### src/rtl/mem_access_stage.sv
// rtl/mem_access_stage.sv - ARM pipeline MEM stage: req/ack data-memory access, load alignment, one result per instruction
module mem_access_stage #(
  parameter int TIMEOUT_CYCLES = 64
) (
  input  logic        clk,
  input  logic        reset,
  input  logic        valid_in,
  input  logic        reg_write_enable_in,
  input  logic        mem_write_enable_in,
  input  logic        mem_read_enable_in,
  input  logic        mem_byte_in,
  input  logic        mem_signed_in,
  input  logic [31:0] alu_result_in,
  input  logic [31:0] store_data_in,
  input  logic [3:0]  rd_in,
  output logic        stall_out,
  output logic        mem_req,
  output logic        mem_we,
  output logic [31:0] mem_addr,
  output logic [31:0] mem_wdata,
  output logic [3:0]  mem_be,
  input  logic [31:0] mem_rdata,
  input  logic        mem_ack,
  output logic        wb_valid,
  output logic        reg_write_enable_out,
  output logic [3:0]  rd_out,
  output logic [31:0] wb_data_out,
  output logic        align_fault,
  output logic        bus_fault
);
  localparam int CW = (TIMEOUT_CYCLES > 2) ? $clog2(TIMEOUT_CYCLES) : 1;

  typedef enum logic {IDLE, ACCESS} state_t;

  state_t        state_q, state_d;
  logic [CW-1:0] cnt_q, cnt_d;
  logic          mem_req_q, mem_req_d, mem_we_q, mem_we_d;
  logic [31:0]   mem_addr_q, mem_addr_d, mem_wdata_q, mem_wdata_d;
  logic [3:0]    mem_be_q, mem_be_d;
  logic          wb_valid_q, wb_valid_d, reg_we_out_q, reg_we_out_d;
  logic [3:0]    rd_out_q, rd_out_d;
  logic [31:0]   wb_data_q, wb_data_d;
  logic          align_fault_q, align_fault_d, bus_fault_q, bus_fault_d;
  // Instruction held for the duration of an access
  logic          cap_load_q, cap_load_d, cap_byte_q, cap_byte_d;
  logic          cap_signed_q, cap_signed_d, cap_rwe_q, cap_rwe_d;
  logic [1:0]    cap_lane_q, cap_lane_d;
  logic [31:0]   cap_alu_q, cap_alu_d;
  logic [3:0]    cap_rd_q, cap_rd_d;

  logic [7:0]    load_byte;
  logic [31:0]   load_data;

  always_comb begin
    load_byte = 8'h00;
    case (cap_lane_q)
      2'd0: load_byte = mem_rdata[7:0];
      2'd1: load_byte = mem_rdata[15:8];
      2'd2: load_byte = mem_rdata[23:16];
      2'd3: load_byte = mem_rdata[31:24];
      default: load_byte = 8'h00;
    endcase
    if (!cap_byte_q)
      load_data = mem_rdata;
    else if (cap_signed_q)
      load_data = {{24{load_byte[7]}}, load_byte};
    else
      load_data = {24'h0, load_byte};
  end

  always_comb begin
    state_d       = state_q;
    cnt_d         = cnt_q;
    mem_req_d     = mem_req_q;
    mem_we_d      = mem_we_q;
    mem_addr_d    = mem_addr_q;
    mem_wdata_d   = mem_wdata_q;
    mem_be_d      = mem_be_q;
    wb_valid_d    = 1'b0;
    reg_we_out_d  = 1'b0;
    rd_out_d      = rd_out_q;
    wb_data_d     = wb_data_q;
    align_fault_d = 1'b0;
    bus_fault_d   = 1'b0;
    cap_load_d    = cap_load_q;
    cap_byte_d    = cap_byte_q;
    cap_signed_d  = cap_signed_q;
    cap_rwe_d     = cap_rwe_q;
    cap_lane_d    = cap_lane_q;
    cap_alu_d     = cap_alu_q;
    cap_rd_d      = cap_rd_q;

    case (state_q)
      IDLE: begin
        if (valid_in) begin
          if (!mem_read_enable_in && !mem_write_enable_in) begin
            wb_valid_d   = 1'b1;
            reg_we_out_d = reg_write_enable_in;
            rd_out_d     = rd_in;
            wb_data_d    = alu_result_in;
          end else if (!mem_byte_in && alu_result_in[1:0] != 2'b00) begin
            wb_valid_d    = 1'b1;
            align_fault_d = 1'b1;
            rd_out_d      = rd_in;
            wb_data_d     = alu_result_in;
          end else begin
            state_d      = ACCESS;
            cnt_d        = '0;
            mem_req_d    = 1'b1;
            mem_we_d     = mem_write_enable_in;
            mem_addr_d   = {alu_result_in[31:2], 2'b00};
            mem_be_d     = mem_byte_in ? (4'b0001 << alu_result_in[1:0]) : 4'hF;
            mem_wdata_d  = mem_byte_in ? {4{store_data_in[7:0]}} : store_data_in;
            cap_load_d   = !mem_write_enable_in;
            cap_byte_d   = mem_byte_in;
            cap_signed_d = mem_signed_in;
            cap_rwe_d    = reg_write_enable_in;
            cap_lane_d   = alu_result_in[1:0];
            cap_alu_d    = alu_result_in;
            cap_rd_d     = rd_in;
          end
        end
      end
      ACCESS: begin
        if (mem_ack) begin
          state_d      = IDLE;
          mem_req_d    = 1'b0;
          mem_we_d     = 1'b0;
          wb_valid_d   = 1'b1;
          reg_we_out_d = cap_rwe_q;
          rd_out_d     = cap_rd_q;
          wb_data_d    = cap_load_q ? load_data : cap_alu_q;
        end else if (cnt_q == CW'(TIMEOUT_CYCLES - 1)) begin
          state_d     = IDLE;
          mem_req_d   = 1'b0;
          mem_we_d    = 1'b0;
          wb_valid_d  = 1'b1;
          bus_fault_d = 1'b1;
          rd_out_d    = cap_rd_q;
          wb_data_d   = cap_alu_q;
        end else begin
          cnt_d = cnt_q + CW'(1);
        end
      end
      default: state_d = IDLE;
    endcase
  end

  always_ff @(posedge clk) begin
    if (reset) begin
      state_q       <= IDLE;
      cnt_q         <= '0;
      mem_req_q     <= 1'b0;
      mem_we_q      <= 1'b0;
      mem_addr_q    <= '0;
      mem_wdata_q   <= '0;
      mem_be_q      <= '0;
      wb_valid_q    <= 1'b0;
      reg_we_out_q  <= 1'b0;
      rd_out_q      <= '0;
      wb_data_q     <= '0;
      align_fault_q <= 1'b0;
      bus_fault_q   <= 1'b0;
      cap_load_q    <= 1'b0;
      cap_byte_q    <= 1'b0;
      cap_signed_q  <= 1'b0;
      cap_rwe_q     <= 1'b0;
      cap_lane_q    <= '0;
      cap_alu_q     <= '0;
      cap_rd_q      <= '0;
    end else begin
      state_q       <= state_d;
      cnt_q         <= cnt_d;
      mem_req_q     <= mem_req_d;
      mem_we_q      <= mem_we_d;
      mem_addr_q    <= mem_addr_d;
      mem_wdata_q   <= mem_wdata_d;
      mem_be_q      <= mem_be_d;
      wb_valid_q    <= wb_valid_d;
      reg_we_out_q  <= reg_we_out_d;
      rd_out_q      <= rd_out_d;
      wb_data_q     <= wb_data_d;
      align_fault_q <= align_fault_d;
      bus_fault_q   <= bus_fault_d;
      cap_load_q    <= cap_load_d;
      cap_byte_q    <= cap_byte_d;
      cap_signed_q  <= cap_signed_d;
      cap_rwe_q     <= cap_rwe_d;
      cap_lane_q    <= cap_lane_d;
      cap_alu_q     <= cap_alu_d;
      cap_rd_q      <= cap_rd_d;
    end
  end

  assign stall_out            = (state_q == ACCESS);
  assign mem_req              = mem_req_q;
  assign mem_we               = mem_we_q;
  assign mem_addr             = mem_addr_q;
  assign mem_wdata            = mem_wdata_q;
  assign mem_be               = mem_be_q;
  assign wb_valid             = wb_valid_q;
  assign reg_write_enable_out = reg_we_out_q;
  assign rd_out               = rd_out_q;
  assign wb_data_out          = wb_data_q;
  assign align_fault          = align_fault_q;
  assign bus_fault            = bus_fault_q;
endmodule

### config.mk
export PLATFORM = ihp-sg13g2
export DESIGN_NAME = mem_access_stage
export DESIGN_NICKNAME = d
export VERILOG_FILES = /design/src/rtl/mem_access_stage.sv
export SDC_FILE = /design/constraint.sdc
export NUM_CORES = 1
export LEC_CHECK = 0
export CAP_MARGIN = 10
export CORE_UTILIZATION = 55
export CTS_BUF_LIST = sg13g2_buf_4 sg13g2_buf_8
export CTS_CLUSTER_SIZE = 4
export DETAILED_ROUTE_END_ITERATION = 12
export DONT_BUFFER_PORTS = 1
export PLACE_DENSITY = 0.73
export RECOVER_POWER = 25
export SLEW_MARGIN = 20
export SYNTH_ARGS = -nofsm -noshare
export SYNTH_HDL_FRONTEND = slang
export SYNTH_SLANG_ARGS = --single-unit
### constraint.sdc
create_clock -name clk -period 2.5 [get_ports clk]
set_clock_uncertainty 0.2 [all_clocks]
set_input_delay 0.375 -clock clk [delete_from_list [all_inputs] [get_ports clk]]
set_output_delay 0.375 -clock clk [all_outputs]
set_load 0.02 [all_outputs]
==> flow_summary.yaml <==
run_status:
  status: "finished, violations left"
  violations: "fanout limit"
clocking:
  cts_resized: 0
  cts_tree: "done"
  cts_sinks: 125
  cts.clk_slew.worst_paths_ps: 30
  cts_setup_buffers: 0
  cts_htree_levels: 5
  clk_latency_ps: 300
  cts_buffer_depth: 3
  numCtsBuffers: 49
  cts_root_buf: "buf_8"
sta:
  drv_fanout: 1
  grt_setup_unrepaired: "no"
  fin_crit_ps: 2030
  max_slew_margin_pct: 80.8
  setup_tns_ps: 0
  finalHoldViolations: 0
  fin_ws_ps: 466
  drv_slew: 0
  worst_pin_slew_ps: 482
  setup_violations: 0
  max_freq_ghz: 0.492
  fin_crit_sh_pct: 81.4
route:
  drt-metal2-wl_um: 17000
  wl_metal3_um: 14700
  vias: 6517
  drtPass1Iterations: 5
  vias_per_cell: 5.99
  wl_per_cell_um: 30.6
  wl_um: 33300
  drt_iter0_drc: 351
  route.metal4.wl_um: 1470
  drc: 0
  ant_nets: 0
  route.top_layer_used: "Metal5"
floorplan:
  dieArea_mm2: 0.0371
  die_w_um: 193
  taps: 0
  coreArea_mm2: 0.0243
  start_util_pct: 56.1
  boundaryPins: 220
  die_y_um: 193
  std_cell_rows: 41
pwr:
  peakVddDrop_mv: 5.08
  p_per_area_mw_per_mm2: 352
  power.leakage_nw: 613
placement:
  port_buffers: 0
  gp_congestion: 0.579
  pre_cts_ws_ps: 646
  hpwl_um: 24600
yosys:
  synth-seq-area-share_pct: 44.8
  synth_seq_cells: 125
  yosys_most_used_dff: "dfrbpq_1"
  netlist_instances: 861
  synth_warnings: 1
  ys_types: 34
  syn-mean-instance-area_um2: 15.9
  syn-cell-area_mm2: 0.0137
finish:
  nets: 1196
  n_antenna_cell: 0
  drive_gt1_share_pct: 14.6
  layout-area-overhead-vs-synth_pct: 17.3
setup_path:
  crit_type: "register to register"
  worstPathRequired_ps: 2480
  worst-endpoint-arrival_ps: 2020
  crit_path_end_kind: "register"
  worst-path-max-fanout: 8
  rr_worst_depth: 9
  critPathLaunchType: "register"
global_route:
  grt_max_degree: 75
  antenna_found_initial: 0
  grtUsageTotal_pct: 11.8
  grt_pass1_vias: 6609
  grt_pass1_wl_um: 48500
  overflow: 0
min_path:
  hold_path.class: "input pin to register"
  holdPathStages: 2
run:
  maxCapViolCount: 0
## metal layers
layer | GRT usage, % | up-vias
Metal1 | - | 3312
Metal2 | 29.7 | 2970
Metal3 | 18.2 | 232
Metal4 | 0.276 | 3
Metal5 | 0 | -
## power by group
group / total, mW / switching, mW / internal, mW
combinational: 0.477 / 0.275 / 0.202
sequential: 3.02 / 0.145 / 2.88
clock: 2.13 / 0.698 / 1.43
total: 5.63 / 1.12 / 4.51
## critical path, stage by stage (launching register included)
cell	delay, ps
dfrbpq_1	220
buf_1	210
nor2b_2	80
nand2b_1	60
nand2b_1	110
buf_1	240
buf_1	210
nand2_1	100
a21oi_2	90
dlygate4sd3_1	390
## cell usage in the layout, fill, tap and decap left out, drive strengths merged
| cell type | instances |
|---|---|
| nor2b | 6 |
| tiehi | 125 |
| or3 | 1 |
| nor3 | 33 |
| o21ai | 53 |
| inv | 12 |
| buf | 149 |
| xor2 | 2 |
| and3 | 25 |
| and2 | 7 |
| and4 | 1 |
| mux2 | 6 |
| nand3 | 58 |
| xnor2 | 2 |
| a221oi | 33 |
| dfrbpq | 125 |
| a21oi | 82 |
| nand2b | 36 |
| nand2 | 158 |
| a21o | 4 |
| nor2 | 75 |
| nand3b | 1 |
| dlygate4sd3 | 55 |
| a22oi | 4 |
| tielo | 2 |
| or2 | 33 |
## synth_stat cells, drive strengths merged, types with 4 or more instances
cell | instances | share of area, %
a21o | 4 | 0.37
a21oi | 82 | 7.1
a221oi | 33 | 3.5
a22oi | 4 | 0.32
and2 | 7 | 0.46
and3 | 25 | 2.3
buf | 105 | 10
dfrbpq | 125 | 45
inv | 9 | 0.36
mux2 | 6 | 0.80
nand2 | 158 | 9.5
nand2b | 36 | 2.4
nand3 | 58 | 3.9
nor2 | 75 | 4.1
nor2b | 6 | 0.43
nor3 | 33 | 2.8
o21ai | 53 | 3.5
or2 | 33 | 2.2
## flip-flops by register name (all words and copies together) (netlist names)
signal	cells
align_fault	1
bus_fault	1
cap_alu_q	31
cap_byte_q	1
cap_lane_q	1
cap_load_q	1
cap_rd_q	4
cap_rwe_q	1
cap_signed_q	1
cnt_q	6
mem_be	4
mem_req	1
mem_wdata	32
mem_we	1
rd_out	4
reg_write_enable_out	1
stall_out	1
wb_data_out	32
wb_valid	1
## what timing repair did
item | CTS | global route
hold endpoints to repair | 81 | 1
setup endpoints to repair | 0 | 0
hold buffers | 54 | 1
## cells by family (layout without fill, tap and decap cells)
kind of cell	count (synthesis)	count (layout)	synth area share, %
simple gates	434	434	28.4
other cells	2	127	0.106
flops	125	125	44.8
compound gates	176	176	14.8
xor+xnor	4	4	0.425
buf+inv	114	216	10.7
mux	6	6	0.797
## path summary, 6_finish.rpt
path | start | end | slack [ps]
worst max register to register | stall_out$_SDFF_PP0_ | cap_alu_q[4]$_SDFFE_PP0P_ | 470
worst min register to register | cnt_q[5]$_SDFFE_PP0P_ | cnt_q[5]$_SDFFE_PP0P_ | 100
worst max-delay path | stall_out$_SDFF_PP0_ | cap_alu_q[4]$_SDFFE_PP0P_ | 470
worst min-delay path | alu_result_in[1] | cap_alu_q[1]$_SDFFE_PP0P_ | 10
## metrics by stage
step | cells | utilization (%) | total power, mW | hold WS [ps] | instance area [um2]
2_1_floorplan | 986 | - | 3.40 | 74.3 | 14600
3_3_place_gp | 969 | 57.0 | 3.42 | 93.7 | 13900
3_5_place_dp | 969 | 57.0 | 3.43 | 95.7 | 13900
4_1_cts | 1075 | 65.4 | 5.64 | 0.529 | 15900
5_1_grt | 1088 | 65.8 | 5.82 | 6.78 | 16000
6_report | 1088 | 65.8 | 5.63 | 13.7 | 16000
## final cells by class
class,count,area (um2)
clock buffer,49,1160
fill,1223,8310
inverter,9,49.0
clock inverter,3,16.3
timing repair buffer,155,1690
sequential,125,6120
tie,127,922
multi-input combinational,620,6060
Power figures use the tool's default switching activity.
